## src/rtl/btn_debouncer.sv

```systemverilog
// btn_debouncer: per-channel synchroniser, debounce counter and auto-repeat
// generator for raw push-button pins. Every output is registered.
module btn_debouncer #(
  parameter int N               = 5,
  parameter int DEBOUNCE_CYCLES = 1000000,
  parameter int REPEAT_DELAY    = 50000000,
  parameter int REPEAT_PERIOD   = 10000000
) (
  input  logic         clk,
  input  logic         reset,
  input  logic [N-1:0] btn_raw,
  output logic [N-1:0] btn_level,
  output logic [N-1:0] btn_press,
  output logic [N-1:0] btn_release,
  output logic [N-1:0] btn_repeat
);

  localparam int DW   = (DEBOUNCE_CYCLES > 1) ? $clog2(DEBOUNCE_CYCLES) : 1;
  localparam int HMAX = (REPEAT_DELAY > REPEAT_PERIOD) ? REPEAT_DELAY : REPEAT_PERIOD;
  localparam int HW   = (HMAX > 0) ? $clog2(HMAX + 1) : 1;

  localparam logic [DW-1:0] DB_LAST   = DW'(DEBOUNCE_CYCLES - 1);
  localparam logic [HW-1:0] RD_LAST   = HW'((REPEAT_DELAY > 0) ? REPEAT_DELAY - 1 : 0);
  localparam logic [HW-1:0] RP_LAST   = HW'((REPEAT_PERIOD > 0) ? REPEAT_PERIOD - 1 : 0);
  localparam bit            REPEAT_EN = (REPEAT_DELAY > 0);

  typedef enum logic [1:0] {
    ST_IDLE,
    ST_DELAY,
    ST_REPEAT
  } rpt_state_e;

  // Hold counter increment that sticks at all-ones instead of wrapping.
  function automatic logic [HW-1:0] sat_inc(input logic [HW-1:0] v);
    return (v == {HW{1'b1}}) ? v : v + HW'(1);
  endfunction

  logic [N-1:0]  s1_q, s1_d;
  logic [N-1:0]  s2_q, s2_d;
  logic [N-1:0]  level_q, level_d;
  logic [N-1:0]  press_q, press_d;
  logic [N-1:0]  release_q, release_d;
  logic [N-1:0]  repeat_q, repeat_d;
  logic [DW-1:0] cnt_q [N];
  logic [DW-1:0] cnt_d [N];
  logic [HW-1:0] hcnt_q [N];
  logic [HW-1:0] hcnt_d [N];
  rpt_state_e    state_q [N];
  rpt_state_e    state_d [N];

  // Synchroniser and debounce: accept s2 only after it has disagreed with the
  // current level for DEBOUNCE_CYCLES consecutive edges; any agreement restarts.
  always_comb begin
    s1_d      = btn_raw;
    s2_d      = s1_q;
    level_d   = level_q;
    press_d   = '0;
    release_d = '0;
    for (int i = 0; i < N; i++) begin
      cnt_d[i] = cnt_q[i];
      if (s2_q[i] == level_q[i]) begin
        cnt_d[i] = '0;
      end else if (cnt_q[i] == DB_LAST) begin
        level_d[i]   = s2_q[i];
        cnt_d[i]     = '0;
        press_d[i]   = s2_q[i];
        release_d[i] = ~s2_q[i];
      end else begin
        cnt_d[i] = cnt_q[i] + DW'(1);
      end
    end
  end

  // Auto-repeat: a fall always wins and is silent; a rise arms the delay,
  // after which pulses recur every REPEAT_PERIOD edges while still held.
  always_comb begin
    repeat_d = '0;
    for (int i = 0; i < N; i++) begin
      state_d[i] = state_q[i];
      hcnt_d[i]  = hcnt_q[i];
      if (release_d[i]) begin
        state_d[i] = ST_IDLE;
        hcnt_d[i]  = '0;
      end else begin
        case (state_q[i])
          ST_IDLE: begin
            if (press_d[i] && REPEAT_EN) begin
              state_d[i] = ST_DELAY;
              hcnt_d[i]  = '0;
            end
          end
          ST_DELAY: begin
            if (hcnt_q[i] == RD_LAST) begin
              state_d[i]  = ST_REPEAT;
              repeat_d[i] = 1'b1;
              hcnt_d[i]   = '0;
            end else begin
              hcnt_d[i] = sat_inc(hcnt_q[i]);
            end
          end
          ST_REPEAT: begin
            if (hcnt_q[i] == RP_LAST) begin
              repeat_d[i] = 1'b1;
              hcnt_d[i]   = '0;
            end else begin
              hcnt_d[i] = sat_inc(hcnt_q[i]);
            end
          end
          default: begin
            state_d[i] = ST_IDLE;
            hcnt_d[i]  = '0;
          end
        endcase
      end
    end
  end

  // State registers; reset clears everything, including pulses in flight.
  always_ff @(posedge clk) begin
    if (reset) begin
      s1_q      <= '0;
      s2_q      <= '0;
      level_q   <= '0;
      press_q   <= '0;
      release_q <= '0;
      repeat_q  <= '0;
      for (int i = 0; i < N; i++) begin
        cnt_q[i]   <= '0;
        hcnt_q[i]  <= '0;
        state_q[i] <= ST_IDLE;
      end
    end else begin
      s1_q      <= s1_d;
      s2_q      <= s2_d;
      level_q   <= level_d;
      press_q   <= press_d;
      release_q <= release_d;
      repeat_q  <= repeat_d;
      for (int i = 0; i < N; i++) begin
        cnt_q[i]   <= cnt_d[i];
        hcnt_q[i]  <= hcnt_d[i];
        state_q[i] <= state_d[i];
      end
    end
  end

  assign btn_level   = level_q;
  assign btn_press   = press_q;
  assign btn_release = release_q;
  assign btn_repeat  = repeat_q;

endmodule
```

## config.mk

```make
export PLATFORM = ihp-sg13g2
export DESIGN_NAME = btn_debouncer
export DESIGN_NICKNAME = d
export VERILOG_FILES = /design/src/rtl/btn_debouncer.sv
export SDC_FILE = /design/constraint.sdc
export NUM_CORES = 1
export LEC_CHECK = 0
export BUFFER_PORTS_ARGS = -buffer_cell sg13g2_buf_4
export CAP_MARGIN = 20
export CORE_MARGIN = 25
export CORE_UTILIZATION = 29
export DETAILED_ROUTE_END_ITERATION = 8
export SETUP_SLACK_MARGIN = 0.05
export SYNTH_ARGS = -nofsm -noshare
export SYNTH_HDL_FRONTEND = slang
export SYNTH_SLANG_ARGS = --single-unit
export TNS_END_PERCENT = 100
```

## constraint.sdc

```tcl
create_clock -name clk -period 3.91 [get_ports clk]
set_clock_uncertainty 0.1 [all_clocks]
set_input_delay 0.391 -clock clk [delete_from_list [all_inputs] [get_ports clk]]
set_output_delay 0.391 -clock clk [all_outputs]
set_load 0.005 [all_outputs]
```

# Word level (Yosys, flattened, before mapping)
# Memory sizes are Yosys's and may differ from the RTL's.
# Cells that the tools add are included.
[classes]
eq_ne = 35
bitwise_logic = 25
n_mux = 113
add_sub_neg = 10
n_reduce_logical = 15
[op_table]
columns = ["operator", "n"]
rows = [
  ["26-bit 2-to-1 mux", 30],
  ["26-bit one-hot mux with 3 select lines", 5],
  ["20-bit 2-to-1 mux", 15],
  ["26-bit equality test (second input constant)", 10],
  ["26-bit by 1-bit adder with 26-bit output (second input constant)", 5],
  ["26-bit by 24-bit equality test with 1-bit output (second input constant)", 5],
  ["20-bit by 1-bit adder with 20-bit output (second input constant)", 5],
  ["20-bit equality test (second input constant)", 5],
  ["2-bit 2-to-1 mux", 20],
  ["1-bit 2-to-1 mux", 33],
  ["2-bit one-hot mux with 3 select lines", 5],
  ["1-bit OR", 15],
  ["2-bit by 1-bit equality test with 1-bit output (second input constant)", 5],
  ["2-bit equality test (second input constant)", 5],
  ["2-bit zero test", 5],
  ["1-bit NOT", 10],
  ["1-bit one-hot mux with 2 select lines", 5],
  ["2-bit AND reduction", 5],
  ["2-bit OR reduction", 5],
  ["1-bit equality test", 5],
]
[totals]
register_bits = 30
ram_bits = 240
elab_cells = 215
out_inout_bits = 20
in_bits = 7
n_memories = 3
[memory_table]
columns = ["memory", "depth", "width", "rd", "rd_ports_with_merged_regs", "write_ports", "line_no", "text"]
rows = [
  ["hcnt_q", 5, 26, 5, 0, 5, "46", "logic [HW-1:0] hcnt_q [N];"],
  ["cnt_q", 5, 20, 5, 0, 5, "44", "logic [DW-1:0] cnt_q [N];"],
  ["state_q", 5, 2, 5, 0, 5, "48", "rpt_state_e state_q [N];"],
]

# Depth between registers and ports, before layout
# Gate-level depths: netlist (run 1).
[logic_depth]
depth_word = 7
mapped_depth = 12
depth_no_buf = 6

# Worst setup path before layout (run 1)
# No wires, ideal clock.
[synth_path]
path_type = "reg2reg"
start = "mem hcnt_q[0][38] in the netlist's numbering"
end = "mem hcnt_q[0][28] in the netlist's numbering"
path_slack_ns = 2.264
setup_time_ns = 0.127
n_path_buf = 5
arrival_time_ns = 1.419
path_stages_with_launch = 12
period_less_slack_ns = 1.646
cell_sequence = "dfrbpq_1 buf_8 nand3_1 buf_2 or4_1 buf_4 nor4_2 and4_1 buf_8 buf_16 o21ai_1 a21oi_2"
[synth_rtl]
columns = ["element", "line_no"]
rows = [
  ["start: declaration", "46"],
]

==> results of run 1 <==
-- final cells by class --
| cell class | count | area [um^2] | area share |
|---|---|---|---|
| Multi-Input combinational cell | 1470 | 14400 | 0.435 |
| Sequential cell | 270 | 13200 | 0.399 |
| Clock buffer | 49 | 2220 | 0.0670 |
| Tie cell | 270 | 1960 | 0.0591 |
| Timing Repair Buffer | 114 | 1020 | 0.0306 |
| Inverter | 57 | 310 | 0.00935 |
| Clock inverter | 1 | 7.26 | 0.000219 |
-- cells in the final DEF (no fill, tap or decap), types with 16 or more instances in the layout --
master | Yosys | routed
sg13g2_nor4_1 | 38 | 38
sg13g2_nand2_1 | 158 | 158
sg13g2_nor2_1 | 217 | 217
sg13g2_a21oi_1 | 82 | 82
sg13g2_buf_4 | 16 | 26
sg13g2_nand3b_1 | 16 | 16
sg13g2_dfrbpq_1 | 270 | 270
sg13g2_and4_1 | 39 | 39
sg13g2_buf_16 | 1 | 49
sg13g2_and2_1 | 65 | 65
sg13g2_or2_1 | 18 | 18
sg13g2_a22oi_1 | 38 | 38
sg13g2_and3_1 | 28 | 28
sg13g2_xor2_1 | 60 | 60
sg13g2_nor3_1 | 58 | 58
sg13g2_nand3_1 | 145 | 145
sg13g2_o21ai_1 | 182 | 182
sg13g2_tiehi | 1 | 270
sg13g2_or4_1 | 17 | 17
sg13g2_inv_1 | 57 | 57
sg13g2_nand2b_1 | 38 | 38
sg13g2_a21o_1 | 39 | 39
sg13g2_xnor2_1 | 35 | 35
sg13g2_nor2b_1 | 40 | 40
sg13g2_buf_1 | 194 | 88
sg13g2_nand4_1 | 114 | 114
-- power breakdown --
group          switching [mW]  internal (mW)  total (mW)
logic                  0.0687         0.0157      0.0846
registers             0.00266           3.75        3.75
clock network           0.880           1.82        2.71
-- per-stage QoR --
stage,std cells,power [mW]
final,2231,6.54
after global placement,2181,3.86
after global routing,2231,6.72
after detailed placement,2181,3.86
after CTS,2231,6.59
after floorplan,2410,3.85
-- sequential cells by signal, indices dropped and copies added, names as in the netlist --
| register | flops |
|---|---|
| cnt_q | 100 |
| btn_press | 5 |
| btn_release | 5 |
| hcnt_q | 130 |
| s2_q | 5 |
| btn_level | 5 |
| state_q | 10 |
| btn_repeat | 5 |
| s1_q | 5 |
-- worst min-delay path by stage --
stage	from	depth (start not counted)	to	slack (ns)
floorplan	s1_q[0]$_SDFF_PP0_	1	s2_q[0]$_SDFF_PP0_	0.15
global placement	s1_q[4]$_SDFF_PP0_	1	s2_q[4]$_SDFF_PP0_	0.15
detailed placement	s1_q[3]$_SDFF_PP0_	1	s2_q[3]$_SDFF_PP0_	0.15
CTS	btn_raw[2]	2	s1_q[2]$_SDFF_PP0_	0.13
global route	btn_raw[2]	2	s1_q[2]$_SDFF_PP0_	0.13
finish	s1_q[3]$_SDFF_PP0_	1	s2_q[3]$_SDFF_PP0_	0.16
-- cells by family (layout without fill, tap and decap cells) --
family / count (synthesis) / after routing / synth area share
DFF: 270 / 270 / 0.426
buffers and inverters: 400 / 221 / 0.110
AOI/OAI and AO/OA: 360 / 360 / 0.115
and+or+nand+nor: 1011 / 1011 / 0.303
muxes: 4 / 4 / 0.00234
other: 1 / 270 / 0.000234
xor gates and xnor gates: 95 / 95 / 0.0444
-- routing by layer --
metal / track usage / vias up / routed length, um / share of wire
Metal1: - / 7366 / - / -
Metal5: 0 / - / 10 / 0.00020
Metal4: 0.000383 / 2 / 1440 / 0.029
Metal2: 0.105 / 6242 / 25100 / 0.50
Metal3: 0.0795 / 247 / 23600 / 0.47
-- critical path, stage by stage, from the launching register on --
cell and delay [ns]:
sg13g2_dfrbpq_1 0.24, sg13g2_nand4_1 0.35, sg13g2_nor4_1 0.61, sg13g2_and4_1 0.34, sg13g2_buf_1 0.16, sg13g2_o21ai_1 0.09
sg13g2_a21o_1 0.11, sg13g2_o21ai_1 0.05
==> reports/qor.tcl, run 1 <==
set qor(status) {finished, final reports clean}
set qor(wire_length_of_the_first_global_routing_pass_mm) 82.5
set qor(drv_fanout) 0
set qor(ant_nets) 0
set qor(tightest_slew_ns) 0.627
set qor(chipWidth_um) 377
set qor(nFillCells) 7041
set qor(via_count_of_the_first_global_routing_pass) 13700
set qor(timing.final.crit_period_ns) 2.19
set qor(via_count) 13900
set qor(worst_case_setup_slack_after_placement_ns) 1.73
set qor(crit-reg2reg-launch) {hcnt_q[0][0]$_SDFFE_PP0P_}
set qor(cts_tree) {done}
set qor(fin_area_um2) 33200
set qor(ys.warnings.count) 4
set qor(drv_slew) 0
set qor(fin_crit_sh) 0.561
set qor(crit_start) {hcnt_q[0][0]$_SDFFE_PP0P_}
set qor(critical_path_endpoint) {hcnt_q[0][7]$_SDFFE_PP0P_}
set qor(whs_ns) 0.158
set qor(netlist.area_leader.share) 0.426
set qor(drt_drc_violations_left) 0
set qor(pin_count) 27
set qor(synth.cell_area_um2) 31100
set qor(layout.nets) 2233
set qor(die_h_um) 377
set qor(ctsRootBufferMaster) {sg13g2_buf_16}
set qor(grt_antenna_before_repair) 0
set qor(number_of_setup_buffers_added_after_cts) 0
set qor(placed_area_um2) 31000
set qor(cts-htree-levels) 3
set qor(first_pass_iters) 9
set qor(clock-sinks) 270
set qor(finished_core_util) 0.312
set qor(critPathArrivalTime_ns) 2.22
set qor(timing.final.hold_violations) 0
set qor(clk_latency_ns) 0.27
set qor(regToRegSetupSlack_ns) 1.72
set qor(timing.reg2reg.worst_path_depth) 7
set qor(drt_wl_total_mm) 50.2
set qor(clockBufferDepth) 3
set qor(static-leakage-power_nw) 4690
set qor(design.core.area_um2) 106000
set qor(timing.hold.worst.class) {register to register}
set qor(fin_ws_ns) 1.72
set qor(rsz0062_at_grt) {no}
set qor(yosys.cell_types.count) 34
set qor(final_layout_size_suffix_gt1_frac) 0.0435
set qor(max_slew_headroom_at_the_worst_pin) 0.750
set qor(ys.flop_type) {sg13g2_dfrbpq_1}
set qor(ys_seq_area_frac) 0.426
set qor(globalRouteOverflowTotal) 0
set qor(drv_cap) 0
set qor(taps) 0
set qor(power_density_nw_per_um2) 197
set qor(holdBufCountCts) 0
set qor(required_ns) 3.94
set qor(critical_setup_path_kind) {register to register}
set qor(critical_path.max_fanout) 8
set qor(initial_standard_cell_utilization_of_the_core) 0.293
set qor(post-dp-hpwl_mm) 37.0
set qor(num_antenna_cells) 0
set qor(groute.usage.overall) 0.0458
set qor(cts.reportedPaths.clkPinSlew_ns) 0.02
set qor(die-area_um2) 142000
set qor(worst_r2r_endpoint) {hcnt_q[0][7]$_SDFFE_PP0P_}
set qor(synthCells) 2141
set qor(drtIter0Drc) 724
set qor(io_buffer_count) 26
set qor(vdd_ir_drop_max_uv) 8290
set qor(totalNegativeSetupSlack_ns) 0
set qor(placement_rows) 86
set qor(routed_wire_length_per_instance_um) 22.5
set qor(netlist_top_cells_count) {270 x sg13g2_dfrbpq_1, 217 x sg13g2_nor2_1, 194 x sg13g2_buf_1}
set qor(synth_top_cells_by_area) {sg13g2_dfrbpq_1 43%, sg13g2_o21ai_1 5.3%, sg13g2_nor2_1 5.1%}
set qor(leading_cell_type_by_number_of_instances_after_synthesis) {sg13g2_dfrbpq_1}
set qor(grt_max_degree) 9
set qor(fmaxAchievable_mhz) 456
set qor(tritoncts.num_buffers) 43
set qor(viasPerCell) 6.21
set qor(cts.repair.resized) 0
set qor(setup_viol) 0
set qor(gpl.final_weighted_congestion) 0.476
set qor(cp-end-kind) {register}
set qor(area_growth_pct) 6.75
set qor(ys_seq_elements) 270
set qor(critPathLaunchType) {register}
set qor(average_instance_area_after_synthesis_um2) 14.5
set qor(library_cell_with_the_largest_summed_area_after_synthesis) {sg13g2_dfrbpq_1}
Note: power is estimated with default switching activity, not from simulation.
==> inputs of run 2 (changes only) <==
- clock period: 3.91 -> 1.9 ns (I/O delays scaled with it)
==> run 2 against run 1 <==
Compared with the run above: non-clock buffer count rose by 74; utilization rose by 0.62 points; total power rose by 110%; first-iteration DRC count fell by 13%; flip-flop and latch count did not move; die area did not move; cell area rose by 2.0%; global-route usage rose by 0.065 points; fmax rose by 27%.
==> reports/qor.tcl, run 2 (synthesis gave the netlist of run 1 again) <==
set qor(groute.usage.overall) 0.0464
set qor(ctsRootBufferMaster) {sg13g2_buf_16}
set qor(cts.reportedPaths.clkPinSlew_ns) 0.02
set qor(largest_reg_flops) 130
set qor(die_h_um) 377
set qor(clockBufferDepth) 3
set qor(io_buffer_count) 26
set qor(seqCellArea_um2) 13200
set qor(tritoncts.num_buffers) 43
set qor(sequentialPowerShare) 0.573
set qor(logic_gate_share_of_total_power) 0.014
set qor(most-common-layout-cells) {270 x sg13g2_dfrbpq_1, 270 x sg13g2_tiehi, 216 x sg13g2_nor2_1}
set qor(first_pass_iters) 5
set qor(post_layout_nonfiller_instances) 2305
set qor(cts_tree) {done}
set qor(grt_antenna_before_repair) 0
set qor(placement_rows) 86
set qor(timing.final.hold_violations) 0
set qor(max_slew_headroom_at_the_worst_pin) 0.830
set qor(pin_count) 27
set qor(num_antenna_cells) 0
set qor(report.power.total_mw) 13.5
set qor(sw_frac_of_total) 0.146
set qor(placed_area_um2) 31500
set qor(crit_start) {hcnt_q[0][40]$_SDFFE_PP0P_}
set qor(fmaxAchievable_mhz) 580
set qor(taps) 0
set qor(crit_path_top_delay_cell) {sg13g2_or4_1}
set qor(timing.reg2reg.worst_path_depth) 7
set qor(fin_area_um2) 33800
set qor(worst_case_setup_slack_after_placement_ns) 0.139
set qor(critical_path.max_fanout) 8
set qor(totalNegativeSetupSlack_ns) 0
set qor(rsz0062_at_grt) {yes}
set qor(gpl.final_weighted_congestion) 0.477
set qor(worst_r2r_endpoint) {hcnt_q[0][31]$_SDFFE_PP0P_}
set qor(timing.final.crit_period_ns) 1.73
set qor(routed_wire_length_per_instance_um) 22.3
set qor(power_density_nw_per_um2) 398
set qor(nFillCells) 7026
set qor(cp-end-kind) {register}
set qor(clock-sinks) 270
set qor(chipWidth_um) 377
set qor(placed_cells_incl_taps) 2246
set qor(timing.hold.worst.class) {register to register}
set qor(cpPeakStageDelay_ns) 0.30
set qor(power.net_switching_mw) 1.97
set qor(die-area_um2) 142000
set qor(crit-reg2reg-launch) {hcnt_q[0][40]$_SDFFE_PP0P_}
set qor(critical_setup_path_kind) {register to register}
set qor(viasPerCell) 6.08
set qor(critPathLaunchType) {register}
set qor(drt_wl_total_mm) 51.4
set qor(drv_cap) 0
set qor(fin_crit_sh) 0.908
set qor(post-dp-hpwl_mm) 38.3
set qor(worstHoldPathCells) 1
set qor(clk_latency_ns) 0.27
set qor(path_cells) {nand3_1 > or4_1 > nor4_2 > and4_1 > buf_1 > o21ai_1 > a21oi_2}
set qor(required_ns) 1.95
set qor(regToRegSetupSlack_ns) 0.17
set qor(drtIter0Drc) 630
set qor(setup_viol) 0
set qor(ant_nets) 0
set qor(cts-htree-levels) 3
set qor(drv_slew) 0
set qor(area_growth_pct) 8.87
set qor(static-leakage-power_nw) 4650
set qor(layout.nets) 2307
set qor(initial_standard_cell_utilization_of_the_core) 0.293
set qor(wire_length_of_the_first_global_routing_pass_mm) 83.5
set qor(min_delay_startpoint) {s1_q[4]$_SDFF_PP0_}
set qor(grt_max_degree) 9
set qor(drt_drc_violations_left) 0
set qor(status) {finished, final reports clean}
set qor(regMostFlops) {hcnt_q}
set qor(final_layout_size_suffix_gt1_frac) 0.0508
set qor(design.core.area_um2) 106000
set qor(pwr-share-clk) 0.413
set qor(cellInternalPower_mw) 11.5
set qor(critical_path_endpoint) {hcnt_q[0][31]$_SDFFE_PP0P_}
set qor(globalRouteOverflowTotal) 0
set qor(via_count) 14000
set qor(fin_ws_ns) 0.175
set qor(largest_registers) {hcnt_q (130), cnt_q (100), state_q (10)}
set qor(vdd_ir_drop_max_uv) 22700
set qor(multi_input_comb_area_um2) 14400
set qor(drv_fanout) 0
set qor(critPathArrivalTime_ns) 1.77
set qor(tightest_slew_ns) 0.427
set qor(via_count_of_the_first_global_routing_pass) 14100
run 2: cell count changes in the layout (fill, tap and decap cells not counted), sizes merged:
cell and change:
buf +69, dlygate4sd3 +5
run 2: layer usage:
| metal | wire length (um) | track usage |
|---|---|---|
| Metal2 | 25900 | 0.105 |
| Metal3 | 24300 | 0.0821 |
| Metal4 | 1090 | 0 |
| Metal5 | 26 | 0 |
run 2: how the worst min path moves through the flow:
| stage | to |
|---|---|
| finish | s2_q[4]$_SDFF_PP0_ |
| detailed placement | s2_q[4]$_SDFF_PP0_ |
| CTS | s1_q[4]$_SDFF_PP0_ |
| global placement | s2_q[4]$_SDFF_PP0_ |
| global route | s1_q[3]$_SDFF_PP0_ |
| floorplan | s2_q[0]$_SDFF_PP0_ |
run 2: layout make-up:
cell class	instances	share of cell area
inverter	57	0.00917
tie	270	0.0579
sequential	270	0.391
clock buffer	49	0.0657
multi-input combinational	1470	0.427
clock inverter	1	0.000214
timing repair buffer	188	0.0494
run 2: power by group through the flow:
stage | clock network (mW) | registers, mW | logic (mW)
after floorplan | 0 | 7.78 | 0.140
after detailed placement | 0 | 7.78 | 0.180
after global routing | 5.89 | 7.72 | 0.222
after global placement | 0 | 7.78 | 0.179
after CTS | 5.68 | 7.72 | 0.187
final | 5.57 | 7.72 | 0.192
run 2: per-stage QoR:
stage / hold slack, ns / utilization
2_1_floorplan: 0.146 / -
3_3_place_gp: 0.150 / 0.296
3_5_place_dp: 0.152 / 0.296
4_1_cts: 0.150 / 0.318
5_1_grt: 0.169 / 0.318
6_report: 0.156 / 0.318
run 2: critical path: cells and delay by family, from the launching register on:
family | cells | cell delay (ns)
AND/OR/NAND/NOR | 4 | 0.88
AO/OA/AOI/OAI | 2 | 0.20
buffers and inverters | 1 | 0.19
flip-flops | 1 | 0.22
run 2: timing repair:
action | 4_1_cts | 5_1_grt
endpoints found under the setup margin | 0 | 34
hold buffers | 5 | 0
endpoints found under the hold margin | 5 | 0
resized for setup | 0 | 4
setup buffers | 0 | 4
==> inputs of run 3 (changes only) <==
- PLACE_DENSITY_LB_ADDON: unset -> 0.3
- SETUP_SLACK_MARGIN: 0.05 -> unset
==> run 3 against run 2 <==
Compared with the run above: cell count down 0.82%; total power up 0.11%; worst setup slack worse by 0.059 ns; combinational power about the same; largest cell class unchanged; critical path depth down 1; routed wire length up 5.1%; clock power about the same; utilization down 0.13 points; via count up 1.2%; die area unchanged; register-to-register slack worse by 0.06 ns; worst hold slack about the same.
==> reports/qor.tcl, run 3 (synthesis gave the netlist of run 1 again) <==
set qor(placed_area_um2) 31300
set qor(drv_fanout) 0
set qor(chipWidth_um) 377
set qor(pin_count) 27
set qor(required_ns) 1.95
set qor(setup_viol) 0
set qor(wire_length_of_the_first_global_routing_pass_mm) 87.5
set qor(groute.usage.overall) 0.0491
set qor(grt_max_degree) 9
set qor(cts_tree) {done}
set qor(cpPeakStageDelay_ns) 0.32
set qor(fin_ws_ns) 0.115
set qor(fmaxAchievable_mhz) 560
set qor(globalRouteOverflowTotal) 0
set qor(timing.hold.worst.class) {register to register}
set qor(gpl.final_weighted_congestion) 0.492
set qor(area_growth_pct) 8.41
set qor(largest_registers) {hcnt_q (130), cnt_q (100), state_q (10)}
set qor(layout.nets) 2288
set qor(routed_wire_length_per_instance_um) 23.6
set qor(largest_reg_flops) 130
set qor(vdd_ir_drop_max_uv) 6630
set qor(critical_path_depth) 6
set qor(worst_case_setup_slack_after_placement_ns) 0.118
set qor(tritoncts.num_buffers) 43
set qor(max_slew_headroom_at_the_worst_pin) 0.829
set qor(critical_setup_path_kind) {register to register}
set qor(power_density_nw_per_um2) 400
set qor(cp-end-kind) {register}
set qor(cts.reportedPaths.clkPinSlew_ns) 0.03
set qor(tightest_slew_ns) 0.429
set qor(final_layout_size_suffix_gt1_frac) 0.0494
set qor(first_pass_iters) 5
set qor(io_buffer_count) 26
set qor(drv_slew) 0
set qor(drv_cap) 0
set qor(clk_latency_ns) 0.28
set qor(crit-reg2reg-launch) {hcnt_q[0][93]$_SDFFE_PP0P_}
set qor(route.metal4.wl_mm) 1.54
set qor(post_layout_nonfiller_instances) 2286
set qor(path_cells) {and2_1 > nand4_1 > or4_1 > a22oi_1 > or3_1 > nand3_1}
set qor(crit_family) {simple AND/OR/NAND/NOR gates}
set qor(timing.reg2reg.worst_path_depth) 6
set qor(via_count_of_the_first_global_routing_pass) 14200
set qor(regMostFlops) {hcnt_q}
set qor(timing.final.hold_violations) 0
set qor(whs_endpoint) {s2_q[3]$_SDFF_PP0_}
set qor(worst_r2r_endpoint) {hcnt_q[0][98]$_SDFFE_PP0P_}
set qor(critPathLaunchType) {register}
set qor(status) {finished, final reports clean}
set qor(fin_area_um2) 33700
set qor(clockBufferDepth) 3
set qor(whs_ns) 0.157
set qor(initial_standard_cell_utilization_of_the_core) 0.293
set qor(drtIter0Drc) 794
set qor(viasPerCell) 6.21
set qor(via_count) 14200
set qor(die_h_um) 377
set qor(regToRegSetupSlack_ns) 0.12
set qor(worstHoldPathCells) 1
set qor(critical_path.max_fanout) 8
set qor(drt_wl_total_mm) 54.0
set qor(multi_input_comb_area_um2) 14400
set qor(static-leakage-power_nw) 4670
set qor(ctsRootBufferMaster) {sg13g2_buf_16}
set qor(worstPathBufferInverterCount) 0
set qor(routedLengthmetal2_mm) 27.3
set qor(highest_layer) {Metal5}
set qor(drt_drc_violations_left) 0
set qor(metal3WireLength_mm) 25.1
set qor(design.core.area_um2) 106000
set qor(min_delay_startpoint) {s1_q[3]$_SDFF_PP0_}
set qor(seqCellArea_um2) 13200
set qor(post-dp-hpwl_mm) 40.5
set qor(report.power.total_mw) 13.5
set qor(most-common-layout-cells) {270 x sg13g2_dfrbpq_1, 270 x sg13g2_tiehi, 217 x sg13g2_nor2_1}
set qor(clock-sinks) 270
set qor(num_antenna_cells) 0
set qor(die-area_um2) 142000
set qor(placed_cells_incl_taps) 2228
set qor(fin_crit_sh) 0.939
set qor(nFillCells) 7004
set qor(crit_path_top_delay_cell) {sg13g2_a22oi_1}
set qor(placement_rows) 86
set qor(ant_nets) 0
set qor(taps) 0
set qor(timing.final.crit_period_ns) 1.78
set qor(cts-htree-levels) 3
set qor(critPathArrivalTime_ns) 1.83
set qor(grt_antenna_before_repair) 0
-- run 3: how the worst max path moves through the flow --
stage	to	slack, ns	startpoint
final	hcnt_q[0][98]$_SDFFE_PP0P_	0.12	hcnt_q[0][93]$_SDFFE_PP0P_
after global routing	hcnt_q[0][98]$_SDFFE_PP0P_	-0.01	hcnt_q[0][93]$_SDFFE_PP0P_
after CTS	hcnt_q[0][41]$_SDFFE_PP0P_	0.10	hcnt_q[0][26]$_SDFFE_PP0P_
after detailed placement	hcnt_q[0][46]$_SDFFE_PP0P_	0.12	hcnt_q[0][26]$_SDFFE_PP0P_
after global placement	hcnt_q[0][95]$_SDFFE_PP0P_	0.14	hcnt_q[0][82]$_SDFFE_PP0P_
after floorplan	hcnt_q[0][28]$_SDFFE_PP0P_	0.25	hcnt_q[0][38]$_SDFFE_PP0P_
-- run 3: layout make-up --
class	count	share of cell area
multi-input cells	1470	0.429
flip-flops and latches	270	0.393
clock buffers	49	0.0660
tie cells	270	0.0582
repair buffers	169	0.0452
inverters	57	0.00921
clock inverters	1	0.000215
-- run 3: worst register-to-register path: stages, from the launching register on --
cell and delay [ns]:
sg13g2_dfrbpq_1 0.26, sg13g2_and2_1 0.17, sg13g2_nand4_1 0.26, sg13g2_or4_1 0.29, sg13g2_a22oi_1 0.32, sg13g2_or3_1 0.18, sg13g2_nand3_1 0.07
-- run 3: per-layer routing --
metal	global-route usage	vias up
Metal1	-	7484
Metal2	0.114	6364
Metal4	0.000471	5
Metal3	0.0843	332
Metal5	0	-
-- run 3: what timing repair did --
action                     4_1_cts  5_1_grt
hold endpoints to repair         5        0
setup endpoints to repair        0        9
setup buffers                    0        2
resized for setup                0        1
hold buffers                     6        0
-- run 3: stage by stage --
step,setup TNS [ns],utilization
final,0,0.317
after detailed placement,0,0.295
after CTS,0,0.317
after global routing,-0.0183,0.317
after floorplan,0,-
after global placement,0,0.295
-- run 3: where the power goes --
group	total, mW	internal (mW)	switching (mW)
clock	5.58	3.75	1.83
combinational	0.190	0.0430	0.146
sequential	7.72	7.71	0.00585
